==> config.mk <==
export PLATFORM = asap7
export DESIGN_NAME = dm_slave_arbiter_flat
export DESIGN_NICKNAME = d
export VERILOG_FILES = /design/src/rtl/dm_slave_arbiter_pkg.sv /design/src/rtl/dm_slave_arbiter_if.sv /design/src/rtl/dm_slave_arbiter_resp_pipe.sv /design/src/rtl/dm_slave_arbiter.sv /design/src/flat_wrapper.sv
export SDC_FILE = /design/constraint.sdc
export NUM_CORES = 1
export LEC_CHECK = 0
export BUFFER_PORTS_ARGS = -buffer_cell BUFx4_ASAP7_75t_R
export CAP_MARGIN = 20
export CORE_MARGIN = 0.75
export CORE_UTILIZATION = 32
export CORNER = BC
export DETAILED_ROUTE_END_ITERATION = 8
export PLACE_DENSITY = 0.85
export SYNTH_ARGS = -nofsm -noshare
export SYNTH_HDL_FRONTEND = slang
export SYNTH_SLANG_ARGS = --single-unit
==> constraint.sdc <==
# times in ps, capacitances in fF
create_clock -name clk -period 230 [get_ports clk]
set_input_delay 11.5 -clock clk [delete_from_list [all_inputs] [get_ports clk]]
set_output_delay 11.5 -clock clk [all_outputs]
set_load 2 [all_outputs]
==> src/rtl/dm_slave_arbiter_pkg.sv <==
// Shared types for the debug-module slave-port arbiter.
// Host ids, owner-pipe entry layout and latency limit.
package dm_arb_pkg;

    typedef enum logic {
        HOST_CORE = 1'b0,
        HOST_DBG  = 1'b1
    } host_e;

    typedef struct packed {
        logic  valid;
        host_e owner;
    } owner_ent_t;

    localparam int OWNER_ENT_W       = $bits(owner_ent_t);
    localparam int MAX_SLAVE_LATENCY = 4;

    function automatic host_e other_host(host_e h);
        return (h == HOST_CORE) ? HOST_DBG : HOST_CORE;
    endfunction

endpackage

==> src/rtl/dm_slave_arbiter_if.sv <==
// Bus bundle between the two hosts, the arbiter and the dm slave port.
// Modports: slave = arbiter side, master = hosts + slave memory side.
interface dm_slave_arbiter_if #(
    parameter int XLEN = 32
);
    // host 0: core device bus
    logic              h0_req_i;
    logic [XLEN-1:0]   h0_addr_i;
    logic              h0_we_i;
    logic [XLEN/8-1:0] h0_be_i;
    logic [XLEN-1:0]   h0_wdata_i;
    logic              h0_gnt_o;
    logic              h0_rvalid_o;
    logic [XLEN-1:0]   h0_rdata_o;
    // host 1: debug instruction fetch
    logic              h1_req_i;
    logic [XLEN-1:0]   h1_addr_i;
    logic              h1_gnt_o;
    logic              h1_rvalid_o;
    logic [XLEN-1:0]   h1_rdata_o;
    // slave memory port
    logic              s_req_o;
    logic              s_we_o;
    logic [XLEN-1:0]   s_addr_o;
    logic [XLEN/8-1:0] s_be_o;
    logic [XLEN-1:0]   s_wdata_o;
    logic [XLEN-1:0]   s_rdata_i;

    modport slave (
        input  h0_req_i, h0_addr_i, h0_we_i, h0_be_i, h0_wdata_i,
        output h0_gnt_o, h0_rvalid_o, h0_rdata_o,
        input  h1_req_i, h1_addr_i,
        output h1_gnt_o, h1_rvalid_o, h1_rdata_o,
        output s_req_o, s_we_o, s_addr_o, s_be_o, s_wdata_o,
        input  s_rdata_i
    );

    modport master (
        output h0_req_i, h0_addr_i, h0_we_i, h0_be_i, h0_wdata_i,
        input  h0_gnt_o, h0_rvalid_o, h0_rdata_o,
        output h1_req_i, h1_addr_i,
        input  h1_gnt_o, h1_rvalid_o, h1_rdata_o,
        input  s_req_o, s_we_o, s_addr_o, s_be_o, s_wdata_o,
        output s_rdata_i
    );

endinterface

==> src/rtl/dm_slave_arbiter_resp_pipe.sv <==
// Owner shift register: one {valid, owner} entry per cycle, DEPTH deep.
// Ports: clk, rst_ni (async clear), i_push/i_owner in, o_head_* out.
module dm_arb_resp_pipe
    import dm_arb_pkg::*;
#(
    parameter int DEPTH = 1
) (
    input  logic  clk,
    input  logic  rst_ni,
    input  logic  i_push,
    input  host_e i_owner,
    output logic  o_head_valid,
    output host_e o_head_owner
);

    owner_ent_t r_pipe [DEPTH];

    // Reset drops every in-flight entry, so no late rvalid can escape.
    always_ff @(posedge clk or negedge rst_ni) begin
        if (!rst_ni) begin
            for (int i = 0; i < DEPTH; i++) begin
                r_pipe[i] <= '0;
            end
        end else begin
            r_pipe[0] <= '{valid: i_push, owner: i_owner};
            for (int i = 1; i < DEPTH; i++) begin
                r_pipe[i] <= r_pipe[i-1];
            end
        end
    end

    assign o_head_valid = r_pipe[DEPTH-1].valid;
    assign o_head_owner = r_pipe[DEPTH-1].owner;

endmodule

==> src/rtl/dm_slave_arbiter.sv <==
// Two-host arbiter for the debug module slave port (core bus + dbg fetch).
// Ports: clk, rst_ni, bus (dm_slave_arbiter_if.slave).
// Build option DM_ARB_RR_EN: round-robin on contention, else host 0 first.
// SLAVE_LATENCY (1..MAX_SLAVE_LATENCY) is the slave's fixed read latency.
module dm_slave_arbiter
    import dm_arb_pkg::*;
#(
    parameter int XLEN          = 32,
    parameter int SLAVE_LATENCY = 1
) (
    input  logic                clk,
    input  logic                rst_ni,
    dm_slave_arbiter_if.slave   bus
);

    localparam int BE_W = XLEN / 8;

    logic  w_any_req;
    host_e w_sel;
    host_e w_contend_winner;
    logic  w_head_valid;
    host_e w_head_owner;

`ifdef DM_ARB_RR_EN
    // Points at the host favoured on the next contention.
    host_e r_rr_ptr;

    always_ff @(posedge clk or negedge rst_ni) begin
        if (!rst_ni) begin
            r_rr_ptr <= HOST_CORE;
        end else if (w_any_req) begin
            r_rr_ptr <= other_host(w_sel);
        end
    end

    assign w_contend_winner = r_rr_ptr;
`else
    assign w_contend_winner = HOST_CORE;
`endif

    // Gated by rst_ni so nothing is granted while reset is held.
    always_comb begin
        w_any_req = rst_ni & (bus.h0_req_i | bus.h1_req_i);
        w_sel     = HOST_CORE;
        if (bus.h0_req_i && bus.h1_req_i) begin
            w_sel = w_contend_winner;
        end else if (bus.h1_req_i) begin
            w_sel = HOST_DBG;
        end
    end

    always_comb begin
        bus.h0_gnt_o  = 1'b0;
        bus.h1_gnt_o  = 1'b0;
        bus.s_req_o   = 1'b0;
        bus.s_we_o    = 1'b0;
        bus.s_addr_o  = '0;
        bus.s_be_o    = '0;
        bus.s_wdata_o = '0;
        if (w_any_req) begin
            bus.s_req_o = 1'b1;
            unique case (w_sel)
                HOST_CORE: begin
                    bus.h0_gnt_o  = 1'b1;
                    bus.s_we_o    = bus.h0_we_i;
                    bus.s_addr_o  = bus.h0_addr_i;
                    bus.s_be_o    = bus.h0_be_i;
                    bus.s_wdata_o = bus.h0_wdata_i;
                end
                HOST_DBG: begin
                    // Fetch path is read-only, full word.
                    bus.h1_gnt_o  = 1'b1;
                    bus.s_addr_o  = bus.h1_addr_i;
                    bus.s_be_o    = {BE_W{1'b1}};
                end
                default: ;
            endcase
        end
    end

    dm_arb_resp_pipe #(
        .DEPTH (SLAVE_LATENCY)
    ) u_resp_pipe (
        .clk          (clk),
        .rst_ni       (rst_ni),
        .i_push       (w_any_req),
        .i_owner      (w_sel),
        .o_head_valid (w_head_valid),
        .o_head_owner (w_head_owner)
    );

    assign bus.h0_rvalid_o = w_head_valid & (w_head_owner == HOST_CORE);
    assign bus.h1_rvalid_o = w_head_valid & (w_head_owner == HOST_DBG);
    assign bus.h0_rdata_o  = bus.h0_rvalid_o ? bus.s_rdata_i : '0;
    assign bus.h1_rdata_o  = bus.h1_rvalid_o ? bus.s_rdata_i : '0;

endmodule

==> src/flat_wrapper.sv <==
// flat-port wrapper written by rule: the top's interface ports become plain ports
module dm_slave_arbiter_flat import dm_arb_pkg::*;
#(
    parameter int XLEN          = 32,
    parameter int SLAVE_LATENCY = 1
)
  (clk, rst_ni, bus_h0_req_i, bus_h0_addr_i, bus_h0_we_i, bus_h0_be_i, bus_h0_wdata_i, bus_h0_gnt_o, bus_h0_rvalid_o, bus_h0_rdata_o, bus_h1_req_i, bus_h1_addr_i, bus_h1_gnt_o, bus_h1_rvalid_o, bus_h1_rdata_o, bus_s_req_o, bus_s_we_o, bus_s_addr_o, bus_s_be_o, bus_s_wdata_o, bus_s_rdata_i);
  dm_slave_arbiter_if #(.XLEN(XLEN)) bus_i ();
  input  logic clk;
  input  logic rst_ni;
  input wire logic [$bits(bus_i.h0_req_i)-1:0] bus_h0_req_i;
  input wire logic [$bits(bus_i.h0_addr_i)-1:0] bus_h0_addr_i;
  input wire logic [$bits(bus_i.h0_we_i)-1:0] bus_h0_we_i;
  input wire logic [$bits(bus_i.h0_be_i)-1:0] bus_h0_be_i;
  input wire logic [$bits(bus_i.h0_wdata_i)-1:0] bus_h0_wdata_i;
  output wire logic [$bits(bus_i.h0_gnt_o)-1:0] bus_h0_gnt_o;
  output wire logic [$bits(bus_i.h0_rvalid_o)-1:0] bus_h0_rvalid_o;
  output wire logic [$bits(bus_i.h0_rdata_o)-1:0] bus_h0_rdata_o;
  input wire logic [$bits(bus_i.h1_req_i)-1:0] bus_h1_req_i;
  input wire logic [$bits(bus_i.h1_addr_i)-1:0] bus_h1_addr_i;
  output wire logic [$bits(bus_i.h1_gnt_o)-1:0] bus_h1_gnt_o;
  output wire logic [$bits(bus_i.h1_rvalid_o)-1:0] bus_h1_rvalid_o;
  output wire logic [$bits(bus_i.h1_rdata_o)-1:0] bus_h1_rdata_o;
  output wire logic [$bits(bus_i.s_req_o)-1:0] bus_s_req_o;
  output wire logic [$bits(bus_i.s_we_o)-1:0] bus_s_we_o;
  output wire logic [$bits(bus_i.s_addr_o)-1:0] bus_s_addr_o;
  output wire logic [$bits(bus_i.s_be_o)-1:0] bus_s_be_o;
  output wire logic [$bits(bus_i.s_wdata_o)-1:0] bus_s_wdata_o;
  input wire logic [$bits(bus_i.s_rdata_i)-1:0] bus_s_rdata_i;
  assign bus_i.h0_req_i = bus_h0_req_i;
  assign bus_i.h0_addr_i = bus_h0_addr_i;
  assign bus_i.h0_we_i = bus_h0_we_i;
  assign bus_i.h0_be_i = bus_h0_be_i;
  assign bus_i.h0_wdata_i = bus_h0_wdata_i;
  assign bus_h0_gnt_o = bus_i.h0_gnt_o;
  assign bus_h0_rvalid_o = bus_i.h0_rvalid_o;
  assign bus_h0_rdata_o = bus_i.h0_rdata_o;
  assign bus_i.h1_req_i = bus_h1_req_i;
  assign bus_i.h1_addr_i = bus_h1_addr_i;
  assign bus_h1_gnt_o = bus_i.h1_gnt_o;
  assign bus_h1_rvalid_o = bus_i.h1_rvalid_o;
  assign bus_h1_rdata_o = bus_i.h1_rdata_o;
  assign bus_s_req_o = bus_i.s_req_o;
  assign bus_s_we_o = bus_i.s_we_o;
  assign bus_s_addr_o = bus_i.s_addr_o;
  assign bus_s_be_o = bus_i.s_be_o;
  assign bus_s_wdata_o = bus_i.s_wdata_o;
  assign bus_i.s_rdata_i = bus_s_rdata_i;
  dm_slave_arbiter #(.XLEN(XLEN), .SLAVE_LATENCY(SLAVE_LATENCY)) u_core (.clk(clk), .rst_ni(rst_ni), .bus(bus_i));
endmodule
==> asap7_excerpts/config.mk <==
# From asap7/config.mk (excerpt)
# A value set with ?= is a default, which the design's own settings replace.
export DONT_USE_CELLS          = *x1p*_ASAP7* *xp*_ASAP7*
export DONT_USE_CELLS          += SDF* ICG*
export MIN_ROUTING_LAYER       ?= M2
export MIN_CLK_ROUTING_LAYER   ?= M4
export MAX_ROUTING_LAYER       ?= M7
==> asap7_excerpts/tech.lef <==
# From asap7/lef/asap7_tech_1x_201209.lef (excerpt)
LAYER M2
  TYPE ROUTING ;
  DIRECTION HORIZONTAL ;
  WIDTH 0.018 ;
  PITCH 0.045 0.036 ;
END M2
LAYER M3
  TYPE ROUTING ;
  DIRECTION VERTICAL ;
  PITCH 0.036 ;
  WIDTH 0.018 ;
END M3
LAYER M4
  TYPE ROUTING ;
  DIRECTION HORIZONTAL ;
  PITCH 0.048 ;
  WIDTH 0.024 ;
END M4
LAYER M5
  TYPE ROUTING ;
  DIRECTION VERTICAL ;
  PITCH 0.048 ;
  WIDTH 0.024 ;
END M5
LAYER M6
  TYPE ROUTING ;
  DIRECTION HORIZONTAL ;
  PITCH 0.064 ;
  WIDTH 0.032 ;
END M6
LAYER M7
  TYPE ROUTING ;
  DIRECTION VERTICAL ;
  PITCH 0.064 ;
  WIDTH 0.032 ;
  TYPE ROUTING ;
  DIRECTION VERTICAL ;
END M7
# From asap7/lef/asap7sc7p5t_28_R_1x_220121a.lef (excerpt)
SITE asap7sc7p5t
  CLASS CORE ;
  SIZE 0.054 BY 0.270 ;
END asap7sc7p5t
==> asap7_excerpts/setRC.tcl <==
# From asap7/setRC.tcl (excerpt)
# kohm/um and fF/um, for estimates until the routed wires are extracted.
set_layer_rc -layer M2 -resistance 4.62311E-02 -capacitance 1.84542E-01
set_layer_rc -layer M3 -resistance 3.63251E-02 -capacitance 1.53955E-01
set_layer_rc -layer M4 -resistance 2.03083E-02 -capacitance 1.89434E-01
set_layer_rc -layer M5 -resistance 1.93005E-02 -capacitance 1.71593E-01
set_layer_rc -layer M6 -resistance 1.18619E-02 -capacitance 1.76146E-01
set_layer_rc -layer M7 -resistance 1.25311E-02 -capacitance 1.47030E-01
set_wire_rc -signal -resistance 3.23151E-02 -capacitance 1.73323E-01
set_wire_rc -clock -resistance 5.13971E-02 -capacitance 1.44549E-01
==> asap7_excerpts/cells.lib <==
/* Parts of the Liberty data used for synthesis and timing (excerpt, values as in the source).
   Cells: for some kinds of gate, the type with the most instances after synthesis of run 1. It also
   covers part of the worst setup path after layout of run 1. Some of that path's arcs have their
   delay table, with only the index points near the path's slews and loads. All files have the units
   and conditions of the first. Other cells, attributes and tables are omitted. */
/* asap7/lib/NLDM/asap7sc7p5t_AO_RVT_FF_nldm_211120.lib.gz */
library (asap7sc7p5t_AO_RVT_FF_nldm_211120) {
  delay_model : table_lookup;
  capacitive_load_unit (1,ff);
  leakage_power_unit : "1pW";
  time_unit : "1ps";
  voltage_unit : "1V";
  nom_temperature : 0;
  nom_voltage : 0.77;
  operating_conditions (PVT_0P77V_0C) {
    process : 1;
    temperature : 0;
    voltage : 0.77;
  }
  cell (AO32x1_ASAP7_75t_R) {
    area : 0.11664;
    leakage_power () {
      value : 81.0493;
    }
    pin (Y) {
      direction : output;
      function : "(A1 * A2 * A3) + (B1 * B2)";
      max_capacitance : 46.08;
    }
    pin (A1) {
      direction : input;
      capacitance : 0.555933;
    }
    pin (A2) {
      direction : input;
      capacitance : 0.469737;
    }
    pin (A3) {
      direction : input;
      capacitance : 0.517448;
    }
    pin (B1) {
      direction : input;
      capacitance : 0.485909;
    }
    pin (B2) {
      direction : input;
      capacitance : 0.443089;
    }
  }
}
/* asap7/lib/NLDM/asap7sc7p5t_INVBUF_RVT_FF_nldm_220122.lib.gz */
library (asap7sc7p5t_INVBUF_RVT_FF_nldm_211120) {
  lu_table_template (delay_template_7x7_x1) {
    variable_1 : input_net_transition;
    variable_2 : total_output_net_capacitance;
  }
  cell (BUFx2_ASAP7_75t_R) {
    area : 0.0729;
    leakage_power () {
      value : 86.9786;
    }
    pin (Y) {
      direction : output;
      function : "A";
      max_capacitance : 92.16;
    }
    pin (A) {
      direction : input;
      capacitance : 0.577042;
    }
  }
  cell (BUFx3_ASAP7_75t_R) {
    area : 0.08748;
    pin (Y) {
      direction : output;
      function : "A";
      max_capacitance : 92.16;
      timing () {
        related_pin : "A";
        timing_sense : positive_unate;
        timing_type : combinational;
        cell_rise (delay_template_7x7_x1) {
          index_1 ("5, 10, 20, 40");
          index_2 ("23.04, 46.08");
          values ( \
            "31.7658, 52.1587", \
            "33.2555, 53.6453", \
            "35.9459, 56.3511", \
            "39.6587, 60.0748" \
          );
        }
      }
    }
    pin (A) {
      direction : input;
      capacitance : 0.693513;
    }
  }
  cell (BUFx4_ASAP7_75t_R) {
    area : 0.10206;
    pin (Y) {
      direction : output;
      function : "A";
      max_capacitance : 184.32;
      timing () {
        related_pin : "A";
        timing_sense : positive_unate;
        timing_type : combinational;
        cell_rise (delay_template_7x7_x1) {
          index_1 ("10, 20, 40");
          index_2 ("2.88, 5.76, 11.52");
          values ( \
            "19.4929, 22.2241, 26.7628", \
            "22.6094, 25.2545, 29.7397", \
            "27.7883, 30.476, 35.002" \
          );
        }
      }
    }
    pin (A) {
      direction : input;
      capacitance : 0.581966;
    }
  }
  cell (INVx1_ASAP7_75t_R) {
    area : 0.04374;
    pin (Y) {
      direction : output;
      function : "!A";
      max_capacitance : 46.08;
      timing () {
        related_pin : "A";
        timing_sense : negative_unate;
        timing_type : combinational;
        cell_rise (delay_template_7x7_x1) {
          index_1 ("10, 20, 40, 80");
          index_2 ("0.72, 1.44");
          values ( \
            "6.61307, 8.77241", \
            "8.68634, 11.5546", \
            "11.5826, 15.3862", \
            "15.5679, 20.7902" \
          );
        }
      }
    }
    pin (A) {
      direction : input;
      capacitance : 0.683716;
    }
  }
}
/* asap7/lib/NLDM/asap7sc7p5t_OA_RVT_FF_nldm_211120.lib.gz */
library (asap7sc7p5t_OA_RVT_FF_nldm_211120) {
  cell (OA21x2_ASAP7_75t_R) {
    area : 0.10206;
    leakage_power () {
      value : 118.393;
    }
    pin (Y) {
      direction : output;
      function : "(A1 * B) + (A2 * B)";
      max_capacitance : 92.16;
    }
    pin (A1) {
      direction : input;
      capacitance : 0.618357;
    }
    pin (A2) {
      direction : input;
      capacitance : 0.64849;
    }
    pin (B) {
      direction : input;
      capacitance : 0.636321;
    }
  }
}
/* asap7/lib/NLDM/asap7sc7p5t_SIMPLE_RVT_FF_nldm_211120.lib.gz */
library (asap7sc7p5t_SIMPLE_RVT_FF_nldm_250407) {
  lu_table_template (delay_template_7x7) {
    variable_1 : input_net_transition;
    variable_2 : total_output_net_capacitance;
  }
  cell (AND2x2_ASAP7_75t_R) {
    area : 0.08748;
    cell_leakage_power : 91.3895;
    leakage_power () {
      value : 91.3895;
    }
    pin (Y) {
      direction : output;
      function : "(A * B)";
      max_capacitance : 92.16;
    }
    pin (A) {
      direction : input;
      capacitance : 0.565527;
    }
    pin (B) {
      direction : input;
      capacitance : 0.577011;
    }
  }
  cell (AND3x1_ASAP7_75t_R) {
    area : 0.08748;
    pin (Y) {
      direction : output;
      function : "(A * B * C)";
      max_capacitance : 46.08;
      timing () {
        related_pin : "C";
        timing_sense : positive_unate;
        timing_type : combinational;
        cell_rise (delay_template_7x7) {
          index_1 ("40, 80, 160");
          index_2 ("0.72, 1.44");
          values ( \
            "20.7297, 23.4116", \
            "23.4045, 26.1564", \
            "27.0181, 29.9648" \
          );
        }
      }
    }
    pin (A) {
      direction : input;
      capacitance : 0.653322;
    }
    pin (B) {
      direction : input;
      capacitance : 0.612447;
    }
    pin (C) {
      direction : input;
      capacitance : 0.645417;
    }
  }
}
/* asap7/lib/NLDM/asap7sc7p5t_SEQ_RVT_FF_nldm_220123.lib */
library (asap7sc7p5t_SEQ_RVT_FF_nldm_220123) {
  lu_table_template (delay_template_7x7) {
    variable_1 : input_net_transition;
    variable_2 : total_output_net_capacitance;
  }
  cell (DFFASRHQNx1_ASAP7_75t_R) {
    area : 0.37908;
    leakage_power () {
      value : 190.671;
    }
    pin (QN) {
      direction : output;
      function : "IQN";
      max_capacitance : 46.08;
      timing () {
        related_pin : "CLK";
        timing_sense : non_unate;
        timing_type : rising_edge;
        cell_fall (delay_template_7x7) {
          index_1 ("5, 10, 20");
          index_2 ("1.44, 2.88");
          values ( \
            "40.4407, 46.7566", \
            "41.9779, 48.2945", \
            "44.7739, 51.0991" \
          );
        }
      }
    }
    pin (CLK) {
      direction : input;
      capacitance : 0.503152;
    }
    pin (D) {
      direction : input;
      capacitance : 0.623429;
    }
    pin (RESETN) {
      direction : input;
      capacitance : 0.802909;
    }
    pin (SETN) {
      direction : input;
      capacitance : 1.16446;
    }
    ff (IQN,IQNN) {
      clear : "!SETN";
      clocked_on : "CLK";
      next_state : "!D";
      preset : "!RESETN";
    }
  }
}
# --- The excerpt's cells in the synthesized netlist of run 1 ---
synth_cells_by_type:
  columns: ["cell_type", "n", "area_um2"]
  rows:
  - ["AND2x2", 69, 6.036]
  - ["AND3x1", 66, 5.774]
  - ["AO32x1", 31, 3.616]
  - ["BUFx2", 20, 1.458]
  - ["BUFx3", 8, 0.700]
  - ["OA21x2", 5, 0.510]
  - ["DFFASRHQNx1", 2, 0.758]
  - ["INVx1", 1, 0.044]
  - ["types not in the excerpt (8)", 9, 1.094]
  - ["all cells", 211, 19.989]

# --- Worst setup path after layout of run 1, arc by arc ---
# Extracted parasitics: loads include the wires, and delays are computed at the effective capacitance, not at the whole load.
layout_path_start:
  kind: "reg2out"
  launch_clk_at_ps: 24.1
layout_arcs:
  columns: ["cell_type", "pins", "edges", "input_wire_delay_ps", "in_slew_ps", "fanout", "output_load_fF", "arc_delay_ps", "out_arrival_ps"]
  rows:
  - ["DFFASRHQNx1", "CLK to QN", "rise to fall", 0.0, 5.2, 2, 1.89, 42.4, 66.5]
  - ["INVx1", "A to Y", "fall to rise", 0.1, 21.9, 1, 0.72, 9.0, 75.5]
  - ["BUFx3", "A to Y", "rise to rise", 0.1, 10.4, 33, 24.96, 33.2, 108.8]
  - ["AND3x1", "C to Y", "rise to rise", 4.1, 57.7, 1, 0.96, 22.8, 135.6]
  - ["BUFx4", "A to Y", "rise to rise", 0.1, 11.3, 1, 2.48, 19.4, 155.2]
layout_capture:
  arrival_time_ps: 155.5
  required_ps: 218.5
  slack_ps: 63.0

==> results of run 1 <==
==> cell usage in the layout (no fill, tap or decap) <==
master / synthesis / layout
BUFx2: 20 / 3
AND4x1: 1 / 1
BUFx3: 8 / 6
BUFx6f: 2 / 1
OA21x2: 5 / 5
NOR2x1: 1 / 1
AND3x1: 66 / 66
TIEHIx1: 1 / 2
AND2x2: 69 / 69
BUFx4: 0 / 274
AND2x4: 1 / 1
DFFASRHQNx1: 2 / 2
AO21x1: 1 / 1
AO32x1: 31 / 31
INVx3: 1 / 1
INVx1: 1 / 1
==> critical path: cells and delay by family, from the launching register on <==
family                 cells  cell delay, ps
buffers and inverters      3              62
AND/OR/NAND/NOR            1              23
flip-flops                 1              42
==> final cells by class <==
type	instances	share of cell area (%)
clock buffer	3	0.457
inverter	2	0.244
multi-input combinational	175	34.2
sequential	2	1.58
tap	58	3.53
tie	2	0.183
timing repair buffer	281	59.8
==> cells by family (layout without fill, tap and decap cells) <==
family | after synthesis | count (layout) | share of synthesized area (%)
buffers and inverters | 33 | 286 | 14.2
AO/OA/AOI/OAI | 37 | 37 | 21.1
AND/OR/NAND/NOR | 138 | 138 | 60.8
flip-flops | 2 | 2 | 3.79
other | 1 | 2 | 0.219
==> how the worst max path moves through the flow <==
| stage | endpoint | slack [ps] | cells past startpoint |
|---|---|---|---|
| final | bus_h0_rdata_o[30] | 63 | 4 |
| after global routing | bus_h0_rdata_o[30] | 58 | 4 |
| after detailed placement | bus_s_addr_o[12] | 72 | 5 |
| after floorplan | bus_h1_rdata_o[22] | 106 | 4 |
| after global placement | bus_s_addr_o[15] | 75 | 5 |
| after CTS | bus_h1_rdata_o[24] | 65 | 4 |
==> per-stage QoR <==
step | instance area [um^2] | util [%] | hold WS (ps)
CTS | 47.9 | 77.5 | 11.7
global placement | 47.6 | 77.2 | 36.9
detailed placement | 47.6 | 77.2 | 37.5
finish | 47.9 | 77.5 | 12.2
floorplan | 20.0 | - | -5.40
global route | 47.9 | 77.5 | 12.2
==> power groups by stage <==
stage,clock network (mW),registers [mW],logic [mW]
6_report,0.0243,0.0110,0.265
5_1_grt,0.0253,0.0110,0.274
4_1_cts,0.0249,0.0110,0.266
3_5_place_dp,0,0.0111,0.265
3_3_place_gp,0,0.0111,0.264
2_1_floorplan,0,0.0109,0.110
==> flip-flops by register name, summed over array words and instances, names as in the netlist <==
register	count
u_core.u_resp_pipe.o_head_owner	1
u_core.u_resp_pipe.o_head_valid	1
==> metal layers <==
| metal | vias to the layer above | GRT usage (%) | routed length [um] |
|---|---|---|---|
| M6 | 0 | 0 | 0 |
| M4 | 120 | 11.9 | 206 |
| M2 | 1573 | 23.6 | 303 |
| M5 | 2 | 7.90 | 104 |
| M1 | 1272 | - | - |
| M3 | 355 | 25.1 | 437 |
| M7 | - | 0 | 0 |
==> summary.md, run 1 <==
| Metric | Value |
|---|---|
| Critical Path Sink Type | `output pin` |
| Hold Path Class | `in2reg` |
| Share of flip-flops with an asynchronous set or reset | `100%` |
| CTS root buffer | `BUFx2` |
| Register bit total from synthesis | `2` |
| CTS Sinks | `2` |
| Final Critical Period | `167 ps` |
| Sequential share of the synthesized area | `3.79%` |
| Prevailing post-synth register cell | `DFFASRHQNx1` |
| Antenna Nets Post-Route | `0` |
| Drt via density | `6.35` |
| Number of buffers created by CTS | `3` |
| Least-Margin Pin Slew | `69.1 ps` |
| RSZ-0062 raised after global routing | `no` |
| CTS clk-pin slew, worst paths | `5 ps` |
| Post-CTS Resized | `0` |
| Die Y | `9.40 um` |
| Core Rows | `29` |
| Sw Ratio | `33.4%` |
| Largest net degree at the start of global routing | `47` |
| GP Congestion | `0.624` |
| Comb pwr share | `88.3%` |
| Switching power | `0.100 mW` |
| CTS H-tree lvls | `1` |
| Die W | `9.40 um` |
| Yosys warning count | `1` |
| Layout Nets | `604` |
| Area of the multi-input gates | `16.4 um^2` |
| Layout cell share with drive strength beyond 1 | `77.4%` |
| Starting Density | `32.4%` |
| Clock share of power | `8.1%` |
| Status | `finished, final reports clean` |
| Placeable Area | `61.7 um^2` |
| Worst hold endpoint | `u_core.u_resp_pipe.o_head_valid$_DFF_PN0_` |
| Most common cell in the netlist | `AND2x2` |
| Routed wire length | `1050 um` |
| Worst hold stages | `2` |
| Post-layout power | `0.300 mW` |
| Register area | `0.758 um^2` |
| Gate Count Post-Synth | `211` |
| Filler cell count | `390` |
| Final Instance Count excl. Fillers | `523` |
| Synth top area cells | `AND2x2 30%, AND3x1 29%, AO32x1 18%, BUFx2 7.3%, DFFASRHQNx1 3.8%` |
| Max-slew violation count | `0` |
| Crit share post-route | `72.6%` |
| CP Launch Type | `register` |
| Synthesis-to-layout area growth | `139%` |
| Total congestion overflow | `0` |
| Final HPWL DP | `913 um` |
| Max Freq | `5.99 GHz` |
| Lkg Pwr | `36.1 nW` |
| Worst Setup SP | `u_core.u_resp_pipe.o_head_valid$_DFF_PN0_` |
| Area share of the largest cell type after synthesis | `30.2%` |
| Vias | `3,322` |
| Worst Path Arrival | `156 ps` |
| Critical Path Fanout Max | `33` |
| Synth area leader | `AND2x2` |
| Fin. Hold Viols | `0` |
| Clk buf depth | `2` |
| CTS tree | `built` |
| Worst VDD drop | `1.54 mV` |
| Slowest CP cell | `DFFASRHQNx1` |
| Power Internal | `0.200 mW` |
| Inst Count DP | `520` |
| I/O pin count | `275` |
| Power per cell area | `6280 mW/mm^2` |
| Vias in the first global route | `3,276` |
| Pre-CTS worst setup slack | `71.9 ps` |
| Commonest cells post-synth | `69 x AND2x2, 66 x AND3x1, 31 x AO32x1` |
| Mapped Area | `20.0 um^2` |
| ANT cells | `0` |
| Maxcap violations | `0` |
| Sequential power share | `3.7%` |
| WS Path Type | `reg2out` |
| Wire per inst | `2.01 um` |
| First-pass GRT wire length | `1550 um` |
| CP cell instances | `INVx1, BUFx3, AND3x1, BUFx4` |
| Worst path max stage delay | `42 ps` |
| Setup TNS | `0 ps` |
| Setup Buffers After CTS | `0` |
| DRT iter0 DRCs | `145` |
| Worst endpoint required time | `219 ps` |
| Worst slew margin | `78.4%` |
| IO Port Bufs | `274` |
| Synth cell types | `16` |
| Die area | `88.4 um^2` |
| Hold buffer count at CTS | `0` |
| Hold path startpoint | `bus_h1_req_i` |
| TritonRoute pass-1 iters | `3` |
| Post-route setup slack | `63.0 ps` |
| GRT Overall Usage | `13.8%` |
| Synthesized area per cell | `0.0947 um^2` |
| Remaining DRCs | `0` |
| Setup violators final | `0` |
Note: power is estimated with default switching activity, not from simulation.
==> run 2: changes to the inputs <==
--- a/config.mk
+++ b/config.mk
@@ -5,13 +5,14 @@
 export SDC_FILE = /design/constraint.sdc
 export NUM_CORES = 1
 export LEC_CHECK = 0
+export ABC_AREA = 1
 export BUFFER_PORTS_ARGS = -buffer_cell BUFx4_ASAP7_75t_R
 export CAP_MARGIN = 20
 export CORE_MARGIN = 0.75
-export CORE_UTILIZATION = 32
+export CORE_UTILIZATION = 35
 export CORNER = BC
 export DETAILED_ROUTE_END_ITERATION = 8
-export PLACE_DENSITY = 0.85
+export PLACE_DENSITY = 0.81
 export SYNTH_ARGS = -nofsm -noshare
 export SYNTH_HDL_FRONTEND = slang
 export SYNTH_SLANG_ARGS = --single-unit
==> constraint.sdc (replaced) <==
# times in ps, capacitances in fF
create_clock -name clk -period 160 [get_ports clk]
set_input_delay 8 -clock clk [delete_from_list [all_inputs] [get_ports clk]]
set_output_delay 8 -clock clk [all_outputs]
set_load 2 [all_outputs]
==> run 2 against run 1 <==
  * Power rose by 64%
  * Clock-buffer cell count did not move
  * Largest cell class unchanged
  * Combinational power rose by 67%
==> summary.md, run 2 <==
| Metric | Value |
|---|---|
| CTS clk-pin slew, worst paths | `5 ps` |
| IO Port Bufs | `274` |
| Most common cell after layout, fill and taps aside | `BUFx4` |
| Synthesized area per cell | `0.107 um^2` |
| Die area | `105 um^2` |
| Sw Ratio | `40.4%` |
| Most common cell in the netlist | `AND3x1` |
| Gate Count Post-Synth | `250` |
| CTS Sinks | `2` |
| Register area | `0.758 um^2` |
| First-pass GRT wire length | `1610 um` |
| Sequential share of the synthesized area | `2.82%` |
| Worst Path Arrival | `151 ps` |
| Inst Count DP | `567` |
| Power Internal | `0.294 mW` |
| Critical Path Sink Type | `output pin` |
| CTS H-tree lvls | `1` |
| Synth area leader | `AND3x1` |
| Switching power | `0.199 mW` |
| Post-layout power | `0.493 mW` |
| Synthesis-to-layout area growth | `107%` |
| Worst path max stage delay | `49 ps` |
| Routed wire length | `1100 um` |
| CTS root buffer | `BUFx2` |
| Remaining DRCs | `0` |
| Hold Path Class | `in2async` |
| Lkg Pwr | `38.4 nW` |
| WS Path Type | `reg2out` |
| Share of flip-flops with an asynchronous set or reset | `100%` |
| Die Y | `10.3 um` |
| Synth cell types | `17` |
| Placed Instance Area | `54.8 um^2` |
| GRT Overall Usage | `11.9%` |
| Layout Nets | `650` |
| Crit share post-route | `99.1%` |
| Mapped Area | `26.9 um^2` |
| Final Critical Period | `159 ps` |
| Sequential power share | `3.4%` |
| Worst VDD drop | `2.90 mV` |
| Antenna Nets Post-Route | `0` |
| RSZ-0062 raised after global routing | `yes` |
| Worst endpoint required time | `152 ps` |
| Area of the multi-input gates | `22.2 um^2` |
| Vias in the first global route | `3,474` |
| Core Rows | `32` |
| Maxcap violations | `0` |
| Prevailing post-synth register cell | `DFFASRHQNx1` |
| Status | `finished, final reports clean` |
| Synth top area cells | `AND3x1 21%, NAND3x1 19%, AOI21x1 16%, OAI21x1 14%, AND2x2 11%` |
| Max Freq | `6.31 GHz` |
| Critical Path Fanout Max | `17` |
| Final HPWL DP | `944 um` |
| Area share of the largest cell type after synthesis | `21.5%` |
| Final Instance Count excl. Fillers | `575` |
| DRT iter0 DRCs | `74` |
| TritonRoute pass-1 iters | `3` |
| Largest net degree at the start of global routing | `37` |
| Wire per inst | `1.91 um` |
| Clock share of power | `6.9%` |
| Slowest CP cell | `DFFASRHQNx1` |
| CP Launch Type | `register` |
| Comb pwr share | `89.7%` |
| Vias | `3,491` |
| CTS tree | `built` |
| CP cell instances | `INVx2, BUFx10, AND3x1, BUFx4` |
| Finished Cell Area | `55.7 um^2` |
| Final core occ | `73.6%` |
| Fin. Hold Viols | `0` |
| Setup violators final | `0` |
| Max-slew violation count | `0` |
| Number of buffers created by CTS | `3` |
| Total congestion overflow | `0` |
| Yosys warning count | `1` |
| Power per cell area | `8850 mW/mm^2` |
| Commonest cells post-synth | `66 x AND3x1, 36 x AOI21x1, 34 x AND2x2` |
| Least-Margin Pin Slew | `89.3 ps` |
| Setup TNS | `0 ps` |
| Clk buf depth | `2` |
| Worst slew margin | `72.1%` |
| Starting Density | `35.5%` |
| I/O pin count | `275` |
| Filler cell count | `437` |
| Commonest non-fill, non-tap cells in the layout | `274 x BUFx4, 66 x AND3x1, 36 x AOI21x1` |
| Die W | `10.3 um` |
| Placeable Area | `75.6 um^2` |
| Drt via density | `6.07` |
| Register bit total from synthesis | `2` |
| Layout cell share with drive strength beyond 1 | `65.2%` |
| GP Congestion | `0.583` |
| ANT cells | `0` |
run 2: layout make-up:
class	count	share of cell area, %
tap	64	3.35
timing repair buffer	292	54.1
clock buffer	3	0.393
tie	2	0.157
sequential	2	1.36
inverter	9	0.864
multi-input combinational	203	39.8
run 2: layer usage:
| layer | wire [um] | vias to the layer above | GRT usage (%) | part of all wire [%] |
|---|---|---|---|---|
| M1 | - | 1392 | - | - |
| M5 | 102 | 2 | 5.35 | 9.3 |
| M4 | 219 | 116 | 8.65 | 20 |
| M3 | 439 | 323 | 21.2 | 40 |
| M2 | 337 | 1658 | 23.5 | 31 |
| M6 | 0 | 0 | 0 | 0 |
| M7 | 0 | - | 0 | 0 |
run 2: cell families after synthesis:
logic type	Yosys count	share of synthesized area [%]
other	1	0.163
and+or+nand+nor	134	52.3
buffers and inverters	44	14.7
DFF	2	2.82
AOI/OAI and AO/OA	69	30.0
run 2: worst max-delay path: cells and delay by family, from the launching register on:
family,cells,cell delay [ps]
flops,1,49
buf+inv,3,54
simple gates,1,20
run 2: worst paths after layout:
check	from	endpoint	cells after the start	slack, ps
min in group clk	bus_h1_req_i	u_core.u_resp_pipe.o_head_owner$_DFF_PN0_	3	15
hold / removal	rst_ni	u_core.u_resp_pipe.o_head_owner$_DFF_PN0_	3	14
setup / recovery	u_core.u_resp_pipe.o_head_valid$_DFF_PN0_	bus_h0_rdata_o[30]	4	1
max in group asynchronous	rst_ni	u_core.u_resp_pipe.o_head_valid$_DFF_PN0_	3	119
run 2: power by group through the flow:
stage	logic, mW	clock network [mW]	registers, mW
3_5_place_dp	0.438	0	0.0160
4_1_cts	0.440	0.0346	0.0158
6_report	0.442	0.0341	0.0165
3_3_place_gp	0.436	0	0.0159
2_1_floorplan	0.204	0	0.0164
5_1_grt	0.458	0.0357	0.0166
run 2: what timing repair did:
item                                    in CTS  in global routing
endpoints found under the hold margin        1                  0
gates cloned                                 0                  2
endpoints found under the setup margin      18                 32
pin swaps                                    0                  1
setup buffers                                0                  1
gates resized for setup                      0                  9
hold buffers                                 2                  0
run 2: metrics by stage:
| stage | hold slack, ps | setup WS [ps] |
|---|---|---|
| final | 14.2 | 1.50 |
| after global routing | 15.4 | -2.08 |
| after CTS | 14.3 | -1.67 |
| after detailed placement | 17.3 | 24.1 |
| after global placement | 17.4 | 25.8 |
| after floorplan | -8.90 | 30.5 |
==> run 3: changes to the inputs <==
--- a/config.mk
+++ b/config.mk
@@ -5,11 +5,10 @@
 export SDC_FILE = /design/constraint.sdc
 export NUM_CORES = 1
 export LEC_CHECK = 0
-export ABC_AREA = 1
 export BUFFER_PORTS_ARGS = -buffer_cell BUFx4_ASAP7_75t_R
 export CAP_MARGIN = 20
 export CORE_MARGIN = 0.75
-export CORE_UTILIZATION = 35
+export CORE_UTILIZATION = 30
 export CORNER = BC
 export DETAILED_ROUTE_END_ITERATION = 8
 export PLACE_DENSITY = 0.81
==> run 3 against run 2 <==
  * Critical path depth fell by 1
  * Cell area fell by 13%
  * Clock-buffer cell count did not move
  * Die area fell by 11%
  * Final cell count fell by 8.2%
  * Clock power rose by 2%
  * Global-route usage rose by 0.67 points
  * Core utilization fell by 0.21 points
  * Largest cell class unchanged
==> summary.md, run 3 (synthesis results as in run 1) <==
| Metric | Value |
|---|---|
| Status | `finished, final reports clean` |
| Drt via density | `6.23` |
| Die Y | `9.66 um` |
| Antenna Nets Post-Route | `0` |
| Post-route setup slack | `4.19 ps` |
| CTS H-tree lvls | `1` |
| Wire per inst | `1.93 um` |
| Lkg Pwr | `36.6 nW` |
| Routed wire length | `1020 um` |
| Synthesis-to-layout area growth | `143%` |
| IO Port Bufs | `274` |
| CTS tree | `built` |
| Critical Path Sink Type | `output pin` |
| Fin. Hold Viols | `0` |
| RSZ-0062 raised after global routing | `yes` |
| Max Freq | `6.42 GHz` |
| Total congestion overflow | `0` |
| Largest net degree at the start of global routing | `37` |
| ANT cells | `0` |
| Pre-CTS worst setup slack | `24.6 ps` |
| DRT iter0 DRCs | `79` |
| I/O pin count | `275` |
| Final Critical Period | `156 ps` |
| GRT Overall Usage | `12.6%` |
| Clk buf depth | `2` |
| Layout cell share with drive strength beyond 1 | `77.6%` |
| Layout Nets | `607` |
| CTS clk-pin slew, worst paths | `6 ps` |
| Number of buffers created by CTS | `3` |
| Power per cell area | `8990 mW/mm^2` |
| Critical Path Fanout Max | `33` |
| Remaining DRCs | `0` |
| Commonest non-fill, non-tap cells in the layout | `274 x BUFx4, 69 x AND2x2, 66 x AND3x1` |
| Vias | `3,289` |
| Crit share post-route | `97.4%` |
| Final HPWL DP | `888 um` |
| Placeable Area | `66.0 um^2` |
| Maxcap violations | `0` |
| TritonRoute pass-1 iters | `4` |
| Worst Path Arrival | `148 ps` |
| Wire length on M4 | `245 um` |
| GP Congestion | `0.623` |
| CTS root buffer | `BUFx2` |
| Die W | `9.66 um` |
| CTS Sinks | `2` |
| Wire length on M3 | `399 um` |
| Wl on M2 | `268 um` |
| Setup TNS | `0 ps` |
| Worst endpoint required time | `152 ps` |
| Starting Density | `30.3%` |
| Max-slew violation count | `0` |
| Hold Path Class | `in2reg` |
| First-pass GRT wire length | `1480 um` |
| WS Path Type | `reg2out` |
| Worst slew margin | `86.4%` |
| Die area | `93.4 um^2` |
| CP Launch Type | `register` |
| Vias in the first global route | `3,286` |
| Most common cell after layout, fill and taps aside | `BUFx4` |
| Core Rows | `30` |
| Worst VDD drop | `2.37 mV` |
| Least-Margin Pin Slew | `43.6 ps` |
| Setup violators final | `0` |
| Hold buffer count at CTS | `0` |
## run 3: final cells by class
class,count,area (um^2)
repair buffers,284,29.2
inverters,2,0.117
fillers,413,17.5
clock buffers,3,0.219
tie cells,2,0.0875
well taps,60,1.75
flip-flops and latches,2,0.758
multi-input cells,175,16.4
## run 3: what timing repair did
action,CTS,global route
setup endpoints to repair,1,20
endpoints found under the hold margin,0,0
setup buffers,0,0
resized for setup,1,1
## run 3: layer usage
| metal | GRT usage (%) | up-vias | share of wire [%] |
|---|---|---|---|
| M7 | 0 | - | 0 |
| M6 | 0 | 0 | 0 |
| M5 | 7.39 | 0 | 10 |
| M4 | 12.6 | 123 | 24 |
| M3 | 22.0 | 358 | 39 |
| M2 | 20.8 | 1530 | 26 |
| M1 | - | 1278 | - |
## run 3: worst paths after layout
check	startpoint	end	slack, ps	cells past startpoint
min in group asynchronous	rst_ni	u_core.u_resp_pipe.o_head_owner$_DFF_PN0_	11	2
worst min-delay path	bus_h1_req_i	u_core.u_resp_pipe.o_head_valid$_DFF_PN0_	8	2
max in group asynchronous	rst_ni	u_core.u_resp_pipe.o_head_valid$_DFF_PN0_	134	2
worst max-delay path	u_core.u_resp_pipe.o_head_owner$_DFF_PN0_	bus_h0_rdata_o[26]	4	3
## run 3: worst max-delay path, stage by stage, from the launching register on
cell         delay (ps)
DFFASRHQNx1          42
BUFx5                31
AND3x1               24
BUFx4                19
## run 3: report_power, final
group	switching, mW	leakage (nW)	internal, mW	total (mW)
logic	0.133	36.3	0.252	0.385
registers	0.000793	0.225	0.0150	0.0158
clock network	0.0105	0.130	0.0245	0.0349
total	0.144	36.6	0.292	0.436
## run 3: stage by stage
step	area, um^2	std cells	total power [mW]	hold slack (ps)	utilization [%]
final	48.5	528	0.436	7.81	73.4
after global routing	48.5	528	0.452	7.16	73.4
after CTS	48.5	528	0.438	7.25	73.4
after detailed placement	48.3	525	0.402	33.1	73.1
after global placement	48.3	525	0.400	33.0	73.1
after floorplan	20.0	212	0.174	-8.90	-
